--- src/rtl/seq_alu.sv ---
// seq_alu: multi-cycle signed ALU (add/sub/mul/div/logic) with valid/ready handshake on both sides.
// Latency: single-cycle ops 1 cycle, MUL/DIV WIDTH+1 cycles; one operation in flight at a time.
// Backpressure: in_ready only while IDLE; the result is held in DONE until out_ready. Divider built only under SEQ_ALU_DIV_EN.
module seq_alu #(
    parameter int WIDTH = 16
) (
    input  logic             clk,
    input  logic             rst_n,
    input  logic             in_valid,
    output logic             in_ready,
    input  logic [WIDTH-1:0] op_a,
    input  logic [WIDTH-1:0] op_b,
    input  logic             cin,
    input  logic [3:0]       sel,
    output logic             out_valid,
    input  logic             out_ready,
    output logic [WIDTH-1:0] result,
    output logic [WIDTH-1:0] result_hi,
    output logic [4:0]       flags
);

    localparam logic [1:0] S_IDLE = 2'd0;
    localparam logic [1:0] S_BUSY = 2'd1;
    localparam logic [1:0] S_DONE = 2'd2;

    localparam logic [3:0] OP_ADD  = 4'd0;
    localparam logic [3:0] OP_MUL  = 4'd1;
    localparam logic [3:0] OP_DIV  = 4'd2;
    localparam logic [3:0] OP_NAND = 4'd3;
    localparam logic [3:0] OP_NOR  = 4'd4;
    localparam logic [3:0] OP_NOT  = 4'd5;
    localparam logic [3:0] OP_XOR  = 4'd6;
    localparam logic [3:0] OP_SUB  = 4'd7;

    localparam int CW = $clog2(WIDTH + 1);

    logic [1:0]         state;
    logic [CW-1:0]      cnt;
    logic [WIDTH-1:0]   a_q;
    logic [WIDTH-1:0]   b_q;
    logic [WIDTH-1:0]   mag_q;     // |A| as multiplicand, or |B| as divisor
    logic               cin_q;
    logic [3:0]         sel_q;
    logic [2*WIDTH-1:0] acc_q;     // MUL: {partial hi, multiplier}; DIV: {remainder, dividend/quotient}

    logic [WIDTH-1:0]   abs_a;
    logic [WIDTH-1:0]   abs_b;
    logic [WIDTH:0]     mul_sum;
    logic [2*WIDTH-1:0] mul_next;
    logic [2*WIDTH-1:0] mul_prod;
    logic [WIDTH:0]     add_sum;
    logic [WIDTH:0]     sub_sum;
    logic [WIDTH-1:0]   fin_res;
    logic [WIDTH-1:0]   fin_hi;
    logic               fin_carry;
    logic               fin_ovf;
    logic               fin_err;
    logic [4:0]         fin_flags;

    assign in_ready = (state == S_IDLE);

    // Magnitudes: MIN maps to 2^(WIDTH-1), which is still exact as an unsigned value.
    assign abs_a = op_a[WIDTH-1] ? -op_a : op_a;
    assign abs_b = op_b[WIDTH-1] ? -op_b : op_b;

    // Unsigned shift-add multiply on magnitudes; sign applied once at the end.
    assign mul_sum  = {1'b0, acc_q[2*WIDTH-1:WIDTH]} + {1'b0, (acc_q[0] ? mag_q : {WIDTH{1'b0}})};
    assign mul_next = {mul_sum, acc_q[WIDTH-1:1]};
    assign mul_prod = (a_q[WIDTH-1] ^ b_q[WIDTH-1]) ? -acc_q : acc_q;

`ifdef SEQ_ALU_DIV_EN
    logic [WIDTH:0]     div_trial;
    logic               div_ge;
    logic [WIDTH-1:0]   div_diff;
    logic [WIDTH-1:0]   div_rem;
    logic [2*WIDTH-1:0] div_next;

    // Restoring step: shift in the next dividend bit, subtract divisor when it fits.
    assign div_trial = {acc_q[2*WIDTH-1:WIDTH], acc_q[WIDTH-1]};
    assign div_ge    = (div_trial >= {1'b0, mag_q});
    assign div_diff  = div_trial[WIDTH-1:0] - mag_q;
    assign div_rem   = div_ge ? div_diff : div_trial[WIDTH-1:0];
    assign div_next  = {div_rem, acc_q[WIDTH-2:0], div_ge};
`endif

    assign add_sum = {1'b0, a_q} + {1'b0, b_q} + {{WIDTH{1'b0}}, cin_q};
    assign sub_sum = {1'b0, a_q} + {1'b0, ~b_q} + {{WIDTH{1'b0}}, 1'b1};

    // Final result selection from latched operands and the iteration register.
    always_comb begin
        fin_res   = '0;
        fin_hi    = '0;
        fin_carry = 1'b0;
        fin_ovf   = 1'b0;
        fin_err   = 1'b0;
        case (sel_q)
            OP_ADD: begin
                fin_res   = add_sum[WIDTH-1:0];
                fin_carry = add_sum[WIDTH];
                fin_ovf   = (a_q[WIDTH-1] == b_q[WIDTH-1]) && (add_sum[WIDTH-1] != a_q[WIDTH-1]);
            end
            OP_SUB: begin
                fin_res   = sub_sum[WIDTH-1:0];
                fin_carry = sub_sum[WIDTH];
                fin_ovf   = (a_q[WIDTH-1] != b_q[WIDTH-1]) && (sub_sum[WIDTH-1] != a_q[WIDTH-1]);
            end
            OP_MUL: begin
                fin_res = mul_prod[WIDTH-1:0];
                fin_hi  = mul_prod[2*WIDTH-1:WIDTH];
                fin_ovf = (mul_prod[2*WIDTH-1:WIDTH] != {WIDTH{mul_prod[WIDTH-1]}});
            end
`ifdef SEQ_ALU_DIV_EN
            OP_DIV: begin
                if (b_q == '0) begin
                    fin_res = '1;
                    fin_hi  = a_q;
                    fin_err = 1'b1;
                end else begin
                    // MIN / -1 naturally yields MIN with zero remainder; only the flag is special.
                    fin_res = (a_q[WIDTH-1] ^ b_q[WIDTH-1]) ? -acc_q[WIDTH-1:0] : acc_q[WIDTH-1:0];
                    fin_hi  = a_q[WIDTH-1] ? -acc_q[2*WIDTH-1:WIDTH] : acc_q[2*WIDTH-1:WIDTH];
                    fin_ovf = (a_q == {1'b1, {(WIDTH-1){1'b0}}}) && (b_q == '1);
                end
            end
`endif
            OP_NAND: fin_res = ~(a_q & b_q);
            OP_NOR:  fin_res = ~(a_q | b_q);
            OP_NOT:  fin_res = ~a_q;
            OP_XOR:  fin_res = a_q ^ b_q;
            default: fin_err = 1'b1;
        endcase
    end

    assign fin_flags = {fin_err, fin_ovf, fin_carry, fin_res[WIDTH-1], (fin_res == '0)};

    // Control FSM, operand capture, iteration and result registers.
    always_ff @(posedge clk) begin
        if (!rst_n) begin
            state     <= S_IDLE;
            cnt       <= '0;
            a_q       <= '0;
            b_q       <= '0;
            mag_q     <= '0;
            cin_q     <= 1'b0;
            sel_q     <= '0;
            acc_q     <= '0;
            out_valid <= 1'b0;
            result    <= '0;
            result_hi <= '0;
            flags     <= '0;
        end else begin
            case (state)
                S_IDLE: begin
                    if (in_valid) begin
                        a_q   <= op_a;
                        b_q   <= op_b;
                        cin_q <= cin;
                        sel_q <= sel;
                        state <= S_BUSY;
                        if (sel == OP_MUL) begin
                            cnt   <= CW'(WIDTH);
                            mag_q <= abs_a;
                            acc_q <= {{WIDTH{1'b0}}, abs_b};
                        end
`ifdef SEQ_ALU_DIV_EN
                        else if (sel == OP_DIV) begin
                            cnt   <= CW'(WIDTH);
                            mag_q <= abs_b;
                            acc_q <= {{WIDTH{1'b0}}, abs_a};
                        end
`endif
                        else begin
                            cnt <= '0;
                        end
                    end
                end
                S_BUSY: begin
                    if (cnt != '0) begin
                        cnt <= cnt - CW'(1);
`ifdef SEQ_ALU_DIV_EN
                        acc_q <= (sel_q == OP_DIV) ? div_next : mul_next;
`else
                        acc_q <= mul_next;
`endif
                    end else begin
                        result    <= fin_res;
                        result_hi <= fin_hi;
                        flags     <= fin_flags;
                        out_valid <= 1'b1;
                        state     <= S_DONE;
                    end
                end
                S_DONE: begin
                    if (out_ready) begin
                        out_valid <= 1'b0;
                        state     <= S_IDLE;
                    end
                end
                default: state <= S_IDLE;
            endcase
        end
    end

endmodule

--- config.mk ---
export PLATFORM = asap7
export DESIGN_NAME = seq_alu
export DESIGN_NICKNAME = d
export VERILOG_FILES = /design/src/rtl/seq_alu.sv
export SDC_FILE = /design/constraint.sdc
export NUM_CORES = 1
export LEC_CHECK = 0
export BUFFER_PORTS_ARGS = -buffer_cell BUFx4_ASAP7_75t_R
export CORE_AREA = 1 1 21.9 22.1
export CORNER = TC
export CTS_BUF_LIST = BUFx8_ASAP7_75t_R
export CTS_CLUSTER_DIAMETER = 20
export DETAILED_ROUTE_END_ITERATION = 10
export DIE_AREA = 0 0 22.9 23.1
export GPL_TIMING_DRIVEN = 1
export PLACE_DENSITY_LB_ADDON = 0.2
export SLEW_MARGIN = 20
export SYNTH_ARGS = -nofsm -noshare
export SYNTH_HDL_FRONTEND = slang
export SYNTH_SLANG_ARGS = --single-unit
--- constraint.sdc ---
# times in ps, capacitances in fF
create_clock -name clk -period 670 [get_ports clk]
set_input_delay 67 -clock clk [delete_from_list [all_inputs] [get_ports clk]]
set_output_delay 67 -clock clk [all_outputs]
set_load 5 [all_outputs]
Word-level counts from Yosys, hierarchy flattened:

Index checks and enable logic that the tools add are counted.

* bits in registers: 130
* output and inout port bits: 39
* logic and storage cells: 89

* add/subtract/negate cells: 9
* equal/unequal tests: 19
* muxes and demuxes: 24
* bitwise logic cells: 9
* reductions and logical operators: 16

Operators with widths (number)
* two-way mux 32 bit: 4
* case mux 16 bit (7 select lines): 1
* two-way mux 16 bit: 4
* inverter 16 bit: 4
* case mux 32 bit (2 select lines): 1
* adder 16 x 16 -> 17 bit: 3
* negation 16 bit: 2
* negation 32 bit: 1
* adder 17 x 1 -> 17 bit: 1
* adder 17 x 1 -> 17 bit (second input constant): 1
* bitwise AND 16 bit: 1
* equality test 4 x 3 -> 1 bit (second input constant): 4
* zero test 16 bit: 1
* inequality test 16 bit: 1
* OR 16 bit: 1
* bitwise XOR 16 bit: 1
* two-way mux 5 bit: 3
* AND reduction 3 bit: 4
* case mux 5 bit (2 select lines): 1
* equality test 4 x 1 -> 1 bit (second input constant): 2
* inequality test 2 bit (second input constant): 4
* OR reduction 7 bit: 1
* two-way mux 2 bit: 3
* case mux 2 bit (3 select lines): 1
* 19 further kinds: 27

Longest topological paths before layout:

Gate-level depths: netlist (run 1).

* depth in word-level cells: 6
* mapped depth: 16
* mapped depth without buffers: 14

Least setup slack after synthesis (run 1):

No wires, ideal clock.

* kind: reg2reg
* from: register b_q[4]
* to: register flags[0]
* setup time: 19.8 ps
* arrival time: 551.8 ps
* required time: 650.2 ps
* path slack: 98.4 ps
* stages on the path, launching flop included: 16
* path buffers: 1
* path through: DFFHQNx1 BUFx2 XNOR2x2 AND2x2 AND2x2 AO221x1 AO21x1 AOI21x1 FAx1 AO222x2 OR4x1 AOI21x1 AND5x1 AND5x1 AND5x1 AO31x2

* longest elaborated chain between the ends: 5
* elaborated cells between the ends (all ways): 12
* classes of those cells: add/sub (4); mux (1); bitwise (6); reduce/logical (1)

Ends and longest elaborated chain
* start, declared: line 40 `logic [WIDTH-1:0] b_q;`
* start signal, assigned: line 156 `b_q <= op_b;`
* inverter 16 bit: line 87 `assign sub_sum = {1'b0, a_q} + {1'b0, ~b_q} + {{WIDTH{1'b0}}, 1'b1};`
* adder 16 x 16 -> 17 bit: line 87
* adder 17 x 1 -> 17 bit: line 87
* case mux 16 bit (7 select lines) (*): line 96 `case (sel_q)`
* zero test 16 bit (*): line 134 `assign fin_flags = {fin_err, fin_ovf, fin_carry, fin_res[WIDTH-1], (fin_res == '0)};`
* end signal, assigned: line 188 `flags <= fin_flags;`
* end, declared: line 19 `output logic [4:0] flags`

Every way passes the cells marked *; elsewhere a longest branch is shown, timed or not.
A chain may end at the register's enable or synchronous reset.

Final worst setup path (run 1):

* from: register b_q[1]
* to: register flags[0]

The elaborated chain is that of the path after synthesis.

==> summary.txt, run 1 <==
Status
  – Status: complete, no violations

Clocking
  – Cts hold-fix bufs: 0
  – Clock buffer depth: 2
  – CTS Sinks: 129
  – Post-CTS Setup Inserts: 0
  – Clk pin slew, worst setup/hold paths: 18 ps
  – CTS tree: built
  – H-tree Lvls: 4
  – Latest clock arrival within the worst-skew pair: 68 ps
  – Post-CTS Resized: 0
  – TritonCTS Buffers: 17
  – Root Buffer: BUFx8

Setup path
  – Startpoint Class: register
  – Worst-path fanout max: 6
  – Cell mode on critical path: AND5x1
  – Critical path's slowest cell: DFFHQNx1
  – Reg2Reg Setup Slack: 60 ps
  – Critical path class: register to register
  – CP peak stage delay: 70 ps
  – Crit. End Element: register
  – Setup crit start: b_q[1]
  – WP data arrival: 665 ps
  – Worst-path cell chain: INVx1 > AOI22x1 > OA31x2 > AO221x1 > AO21x1 > AOI21x1 > FAx1 > AO222x2 > OR4x1 > AOI21x1 > AND5x1 > AND5x1 > AND5x1 > AO31x2
  – Reg2reg start: b_q[1]
  – WP data required: 725 ps

Floorplanning
  – DIE AREA: 529 um2
  – # IOs: 80
  – Core box area: 433 um2
  – Die width: 22.9 um
  – Initial core utilization: 35.8%
  – Row cnt: 77
  – Die H: 23.1 um

Synthesis
  – Syn_nets: 1293
  – Top cells by area, synth: DFFHQNx1, OA211x2, XNOR2x2
  – Mapped Area: 155 um2
  – Register area share after synthesis: 24.2%
  – Yosys warnings: 1
  – Ys async rst share: 0%
  – #FFs+latches synth: 129
  – Synth area leader: DFFHQNx1
  – Synth Flop Type: DFFHQNx1
  – Yosys cell types: 47
  – Syn Inst Count: 1248
  – Synth top area share: 24.2%
  – Mean cell area of the mapped netlist: 0.124 um2

Routing
  – DR pass1 iterations: 4
  – DR vias: 11600
  – DR iter-0 viols: 289
  – Routed vias/inst: 8.14
  – Wire per inst: 2.73 um
  – WL final: 3880 um
  – DRC: 0
  – Routed Antenna Nets: 0

Global routing
  – Vias in the first global route: 9895
  – First-pass GRT wire length: 5730 um
  – Total congestion overflow: 0
  – Total track usage: 8.71%
  – Largest net degree at the start of global routing: 63

STA
  – Minimum clock period: 610 ps
  – Max Slew Vio Count: 0
  – Clock Skews: 5.27 ps
  – Slew HR: 34.4%
  – RSZ-0062 raised after global routing: false
  – Final Hold Vio Count: 0
  – TNS Setup: 0 ps
  – Fin crit share: 91.1%
  – FMAX: 1.64 GHz
  – Worst Tran Pin Value: 210 ps
  – Final setup viols: 0

Cells and area
  – Share of layout cells above drive strength 1: 49.4%
  – Fin area: 166 um2
  – Syn-to-layout area delta: 6.71%
  – Ant. Diodes: 0
  – Commonest cells after routing, fill and taps aside: DFFHQNx1, OA211x2, INVx1
  – Most common library cell in the layout ignoring fill and taps: DFFHQNx1
  – NumNets Final: 1301

Power
  – Peak VDD IR: 1850 uV
  – Power density cells: 5220 mW/mm2
  – P_leak: 0.154 uW

Placed design
  – GPL Wtd Cong: 0.591
  – Detailed placer's ending HPWL: 2930 um
  – Post-Place Cell Area: 161 um2
  – Port bufs: 79

Min path
  – Worst Hold Class: input port to register
  – Hold Path Origin: cin

Job
  – Max cap viols: 0
cell type report:
cell class	instances	area [um2]
Fill cell	2110	268
Multi-Input combinational cell	909	105
Inverter	106	4.65
Clock buffer	21	3.67
Clock inverter	11	0.962
Sequential cell	129	37.6
Timing Repair Buffer	93	9.29
Tap cell	154	4.49
power breakdown:
part,internal [uW],switching [uW]
clock network,113,100
registers,258,31.4
logic,179,184
cells by family after synthesis:
logic type | count (synthesis) | synth area share (%)
AO/OA/AOI/OAI | 382 | 30.4
adder cells (fa/ha/maj) | 42 | 3.74
flip-flops | 129 | 24.2
AND/OR/NAND/NOR | 377 | 22.3
XOR/XNOR | 108 | 11.2
buffers and inverters | 210 | 8.15
cell usage after synthesis (all sizes together) (9+ instances only):
| master | number |
|---|---|
| BUF | 104 |
| OA211 | 108 |
| OA21 | 68 |
| AND5 | 9 |
| INV | 106 |
| AND4 | 17 |
| AND3 | 38 |
| NAND2 | 65 |
| AO22 | 14 |
| XNOR2 | 80 |
| AND2 | 82 |
| OAI21 | 13 |
| AO21 | 53 |
| NOR2 | 26 |
| OR2 | 76 |
| OAI22 | 32 |
| OR3 | 47 |
| AOI211 | 23 |
| AO221 | 16 |
| XOR2 | 28 |
| DFFHQN | 129 |
| AOI21 | 15 |
| MAJ | 38 |
| OR4 | 10 |
layer usage:
metal	vias to the layer above	GRT usage, %	routed length, um
M1	4424	-	-
M5	0	2.17	82
M4	63	2.24	272
M2	6560	21.8	1740
M7	-	0	0
M3	535	16.3	1790
M6	0	0	0
critical path, delay by kind of cell, from the launching register on:
family                   cells  cell delay, ps
AO/OA/AOI/OAI                8             263
AND/OR/NAND/NOR              4             171
flip-flops                   1              70
buffers and inverters        1              46
adder cells (fa/ha/maj)      1              45
sequential cells by signal, indices dropped and copies added (netlist names):
signal	flops
sel_q	4
result_hi	16
b_q	16
result	15
acc_q	32
flags	5
state	2
a_q	16
cnt	5
out_valid	1
cin_q	1
mag_q	16
path summary, 6_finish.rpt:
| check | end | cells past startpoint |
|---|---|---|
| worst max-delay path | flags[0] | 14 |
| worst min-delay path | cin_q | 2 |
| worst min register to register | cnt[4] | 2 |
| worst max register to register | flags[0] | 14 |
through the flow:
step	cells	hold slack (ps)	worst slack (ps)	util, %	power, uW
after global routing	1423	33.0	45.1	38.2	894
final	1423	39.5	59.6	38.2	866
after floorplan	1248	63.2	98.4	-	607
after detailed placement	1391	66.1	61.2	37.2	659
after global placement	1391	66.5	69.2	37.2	659
after CTS	1423	35.5	63.0	38.2	869
Power figures use the tool's default switching activity.
==> run 2, diff against run 1 <==
==> constraint.sdc (replaced) <==
# times in ps, capacitances in fF
create_clock -name clk -period 670 [get_ports clk]
set_input_delay 33.5 -clock clk [delete_from_list [all_inputs] [get_ports clk]]
set_output_delay 33.5 -clock clk [all_outputs]
set_load 5 [all_outputs]
==> run 2 against run 1 <==
Routed wire length shrank 0.67%. Count of clock-buffer cells in the layout is 1 lower. Flip-flop and latch count unchanged. Total power shrank 1.6%. Sequential share of layout area up 0.056 points. Largest cell class unchanged.
==> summary.txt, run 2 (same netlist as run 1, synthesis figures left out) <==
Routing
  – WL M4: 284 um
  – WL final: 3860 um
  – DRC: 0
  – M2 Wirelength: 1710 um
  – Routed vias/inst: 8.12
  – DR iter-0 viols: 290
  – Wire per inst: 2.71 um
  – DR vias: 11500
  – DR pass1 iterations: 4
  – WL M3: 1790 um
  – Routed Antenna Nets: 0

Power
  – Clk pwr share: 23.5%
  – Pint: 544 uW
  – Switching Share: 36.2%
  – P_leak: 0.154 uW
  – Comb power frac: 42.5%
  – Peak VDD IR: 1940 uV
  – Power density cells: 5150 mW/mm2
  – Reg power frac: 34.0%
  – Psw: 308 uW

Clocking
  – Cts hold-fix bufs: 0
  – Post-CTS Setup Inserts: 0
  – Root Buffer: BUFx8
  – Clock buffer depth: 2
  – Post-CTS Resized: 0
  – H-tree Lvls: 4
  – Clk pin slew, worst setup/hold paths: 17 ps
  – TritonCTS Buffers: 17
  – CTS tree: built
  – Latest clock arrival within the worst-skew pair: 66 ps
  – CTS Sinks: 129

Setup path
  – Cell mode on critical path: AND5x1
  – Reg2Reg Setup Slack: 55 ps
  – Startpoint Class: register
  – FF-to-FF path depth: 14
  – Critical path's slowest cell: DFFHQNx1
  – Worst-path fanout max: 6
  – Setup crit start: b_q[1]
  – Worst r2r dst: flags[0]
  – Critical path class: register to register
  – CP peak stage delay: 69 ps
  – Worst-path cell chain: INVx1 > AOI22x1 > OA31x2 > AO221x1 > AO21x1 > AOI21x1 > FAx1 > AO222x2 > OR4x1 > AOI21x1 > AND5x1 > AND5x1 > AND5x1 > AO31x2
  – Reg2reg start: b_q[1]
  – WP data required: 722 ps
  – Crit. End Element: register
  – Crit path to: flags[0]
  – WP data arrival: 666 ps

STA
  – Minimum clock period: 615 ps
  – Worst Tran Pin Value: 238 ps
  – Max Slew Vio Count: 0
  – FMAX: 1.63 GHz
  – Clock Skews: 4.94 ps
  – Fin crit share: 91.7%
  – Slew HR: 25.5%
  – Final Hold Vio Count: 0
  – PnR worst setup slack: 55.4 ps
  – Final setup viols: 0
  – TNS Setup: 0 ps
  – RSZ-0062 raised after global routing: false

Status
  – Status: complete, no violations

Cells and area
  – NumNets Final: 1300
  – Most flops, register: acc_q
  – Most common library cell in the layout ignoring fill and taps: DFFHQNx1
  – Syn-to-layout area delta: 6.45%
  – Max FFs per register: 32
  – Ant. Diodes: 0
  – Share of layout cells above drive strength 1: 49.1%
  – Utilization after layout: 38.1%
  – FILL cells: 2121
  – Commonest cells after routing, fill and taps aside: DFFHQNx1, INVx1, OA211x2

Min path
  – Worst Hold Class: input port to register
  – Hold Path Depth: 2

Floorplanning
  – Initial core utilization: 35.8%
  – # IOs: 80
  – DIE AREA: 529 um2
  – Die H: 23.1 um
  – Core box area: 433 um2
  – Die width: 22.9 um
  – Row cnt: 77

Placed design
  – GPL Wtd Cong: 0.592
  – Dpl ws: 59.1 ps
  – Detailed placer's ending HPWL: 2910 um
  – Port bufs: 79

Global routing
  – Total track usage: 8.71%
  – Vias in the first global route: 10000
  – First-pass GRT wire length: 5750 um
  – Largest net degree at the start of global routing: 112
  – Total congestion overflow: 0

Job
  – Max cap viols: 0
==> run 2: power groups by stage <==
| stage | logic [uW] | registers (uW) | clock network (uW) |
|---|---|---|---|
| CTS | 362 | 290 | 203 |
| global placement | 362 | 297 | 0 |
| global route | 378 | 292 | 211 |
| finish | 362 | 290 | 200 |
| detailed placement | 362 | 297 | 0 |
| floorplan | 325 | 282 | 0 |
==> run 2: cell type report <==
type / instances / area (um2) / share of cell area [%]
inverters: 106 / 4.65 / 2.81
clock inverters: 12 / 0.816 / 0.494
well taps: 154 / 4.49 / 2.72
flip-flops and latches: 129 / 37.6 / 22.8
repair buffers: 92 / 9.20 / 5.57
clock buffers: 20 / 3.50 / 2.12
multi-input cells: 909 / 105 / 63.5
==> run 2: worst max-delay path, delay by kind of cell (launching register included) <==
kind	cells	cell delay, ps
flops	1	69
buf+inv	1	46
simple gates	4	170
compound gates	8	264
fa+ha+maj	1	49
==> run 2: worst min path at each step <==
stage / startpoint / end / slack [ps]
5_1_grt: cin / cin_q / 2
6_report: cin / cin_q / 7
3_5_place_dp: cnt[4] / cnt[4] / 66
3_3_place_gp: cnt[4] / cnt[4] / 67
4_1_cts: cin / cin_q / 0.1
2_1_floorplan: rst_n / acc_q[5] / 51
==> run 2: through the flow <==
| step | total power [uW] | area [um2] | cells | hold slack, ps |
|---|---|---|---|---|
| 6_report | 852 | 165 | 1422 | 7.00 |
| 5_1_grt | 880 | 165 | 1422 | 1.53 |
| 4_1_cts | 855 | 165 | 1422 | 0.135 |
| 3_5_place_dp | 659 | 161 | 1390 | 66.2 |
| 3_3_place_gp | 659 | 161 | 1390 | 66.5 |
| 2_1_floorplan | 607 | 155 | 1248 | 51.1 |
==> run 2: layer usage <==
| metal | up-vias | global-route usage [%] | part of all wire, % |
|---|---|---|---|
| M5 | 0 | 1.93 | 1.8 |
| M4 | 62 | 2.61 | 7.4 |
| M6 | 0 | 0 | 0 |
| M7 | - | 0 | 0 |
| M3 | 531 | 16.5 | 46 |
| M2 | 6529 | 21.4 | 44 |
| M1 | 4422 | - | - |
==> run 3, diff against run 2 <==
--- a/config.mk
+++ b/config.mk
@@ -6,6 +6,8 @@
 export NUM_CORES = 1
 export LEC_CHECK = 0
 export BUFFER_PORTS_ARGS = -buffer_cell BUFx4_ASAP7_75t_R
+export CELL_PAD_IN_SITES_DETAIL_PLACEMENT = 0
+export CELL_PAD_IN_SITES_GLOBAL_PLACEMENT = 1
 export CORE_AREA = 1 1 21.9 22.1
 export CORNER = TC
 export CTS_BUF_LIST = BUFx8_ASAP7_75t_R
==> run 3 against run 2 <==
Hold slack gained 0.81 ps. Critical path type unchanged. First-iteration DRC count fell by 18%. Setup slack lost 0.75 ps. Final cell count barely moved. Core utilization barely moved. Die area stayed put. Critical endpoint unchanged. Routed wire length is 1.5% higher.
==> summary.txt, run 3 (same netlist as run 1, synthesis figures left out) <==
Status
  – Status: complete, no violations

STA
  – Fin crit share: 91.8%
  – RSZ-0062 raised after global routing: false
  – PnR worst setup slack: 54.7 ps
  – Worst Tran Pin Value: 217 ps
  – Max Slew Vio Count: 0
  – Final Hold Vio Count: 0
  – Final setup viols: 0
  – Smallest hold slack: 7.81 ps
  – FMAX: 1.63 GHz
  – Minimum clock period: 615 ps
  – Clock Skews: 5.01 ps
  – TNS Setup: 0 ps
  – Slew HR: 32.2%

Setup path
  – WP data required: 722 ps
  – Cell mode on critical path: AND5x1
  – Worst-path cell chain: INVx1 > AOI22x1 > OA31x2 > AO221x1 > AO21x1 > AOI21x1 > FAx1 > AO222x2 > OR4x1 > AOI21x1 > AND5x1 > AND5x1 > AND5x1 > AO31x2
  – Startpoint Class: register
  – WP data arrival: 668 ps
  – CP peak stage delay: 70 ps
  – Crit. End Element: register
  – Worst-path fanout max: 6
  – Crit path max-delay family: compound AO/OA/AOI/OAI gates
  – Reg2Reg Setup Slack: 55 ps
  – Worst r2r dst: flags[0]
  – Buf/Inv on CP: 1
  – Critical path's slowest cell: DFFHQNx1
  – Setup crit start: b_q[1]
  – Critical path class: register to register
  – FF-to-FF path depth: 14
  – Reg2reg start: b_q[1]

Floorplanning
  – # IOs: 80
  – Initial core utilization: 35.8%
  – Core box area: 433 um2
  – DIE AREA: 529 um2
  – Die width: 22.9 um
  – Row cnt: 77
  – Die H: 23.1 um

Placed design
  – Dpl ws: 59.5 ps
  – Port bufs: 79
  – GPL Wtd Cong: 0.581
  – Detailed placer's ending HPWL: 2960 um
  – Post-Place Cell Area: 161 um2

Routing
  – WL final: 3910 um
  – M2 Wirelength: 1830 um
  – DR iter-0 viols: 238
  – DR vias: 11400
  – Wire per inst: 2.75 um
  – WL M4: 245 um
  – WL M3: 1790 um
  – DRC: 0
  – Routed Antenna Nets: 0
  – Routed vias/inst: 8.03
  – DR pass1 iterations: 4

Min path
  – Worst Hold Class: input port to register
  – Hold Path Depth: 2
  – Worst Hold End: cin_q
  – Hold Path Origin: cin

Global routing
  – Largest net degree at the start of global routing: 112
  – Total track usage: 8.85%
  – First-pass GRT wire length: 5810 um
  – Total congestion overflow: 0
  – Vias in the first global route: 9981

Cells and area
  – Share of layout cells above drive strength 1: 49.1%
  – NumNets Final: 1300
  – Multi-input logic area: 105 um2
  – Most flops, register: acc_q
  – Commonest cells after routing, fill and taps aside: DFFHQNx1, INVx1, OA211x2
  – Fin area: 165 um2
  – Syn-to-layout area delta: 6.35%
  – Max FFs per register: 32
  – Reg area: 37.6 um2
  – Most common library cell in the layout ignoring fill and taps: DFFHQNx1
  – FILL cells: 2192
  – Ant. Diodes: 0

Power
  – Comb power frac: 43.1%
  – Switching Share: 36.6%
  – Peak VDD IR: 1850 uV
  – Clk pwr share: 22.7%
  – Psw: 309 uW
  – Power density cells: 5110 mW/mm2
  – Pint: 535 uW
  – P_leak: 0.153 uW
  – Reg power frac: 34.3%

Clocking
  – CTS Sinks: 129
  – Clock buffer depth: 2
  – Post-CTS Setup Inserts: 0
  – CTS tree: built
  – TritonCTS Buffers: 17
  – Cts hold-fix bufs: 0
  – Latest clock arrival within the worst-skew pair: 66 ps
  – H-tree Lvls: 4
  – Root Buffer: BUFx8
  – Clk pin slew, worst setup/hold paths: 17 ps
  – Post-CTS Resized: 0

Job
  – Max cap viols: 0
[run 3: changes by cell type in the layout (fill, tap and decap cells not counted)]
cell,before,now
INVx2,3,4
BUFx3,13,11
BUFx6f,0,2
INVx5,1,2
BUFx8,20,18
INVx4,2,1
[run 3: power groups by stage]
stage                     Combinational [uW]  Sequential [uW]  Clock (uW)
after floorplan                          325              282           0
after global placement                   364              296           0
after detailed placement                 365              297           0
after CTS                                365              289         195
after global routing                     381              291         203
final                                    364              289         191
[run 3: layout make-up]
cell class | instances | area share (%)
timing repair buffer | 92 | 5.64
inverter | 106 | 2.82
clock inverter | 13 | 0.539
clock buffer | 18 | 1.91
tap | 154 | 2.72
sequential | 129 | 22.8
multi-input combinational | 909 | 63.6
[run 3: how the worst max path moves through the flow]
stage	slack (ps)	cells past startpoint	to
6_report	55	14	flags[0]
5_1_grt	43	14	flags[0]
4_1_cts	60	14	flags[0]
3_5_place_dp	60	14	flags[0]
3_3_place_gp	68	14	flags[0]
2_1_floorplan	98	15	flags[0]
[run 3: layer usage]
layer	up-vias	part of all wire (%)	GRT usage, %
M4	52	6.3	1.91
M2	6480	47	22.7
M3	458	46	16.6
M7	-	0	0
M5	0	1.4	1.83
M6	0	0	0
M1	4422	-	-
[run 3: worst reg2reg max path, stage delays in order (launching register included)]
cell and delay (ps):
DFFHQNx1 70, INVx1 46, AOI22x1 25, OA31x2 35, AO221x1 48, AO21x1 42
AOI21x1 29, FAx1 48, AO222x2 48, OR4x1 43, AOI21x1 19, AND5x1 43
AND5x1 42, AND5x1 43, AO31x2 22
[run 3: per-stage QoR]
stage	std cells	util, %	power (uW)
3_5_place_dp	1390	37.2	661
4_1_cts	1421	38.1	849
6_report	1421	38.1	844
3_3_place_gp	1390	37.2	661
2_1_floorplan	1248	-	607
5_1_grt	1421	38.1	874
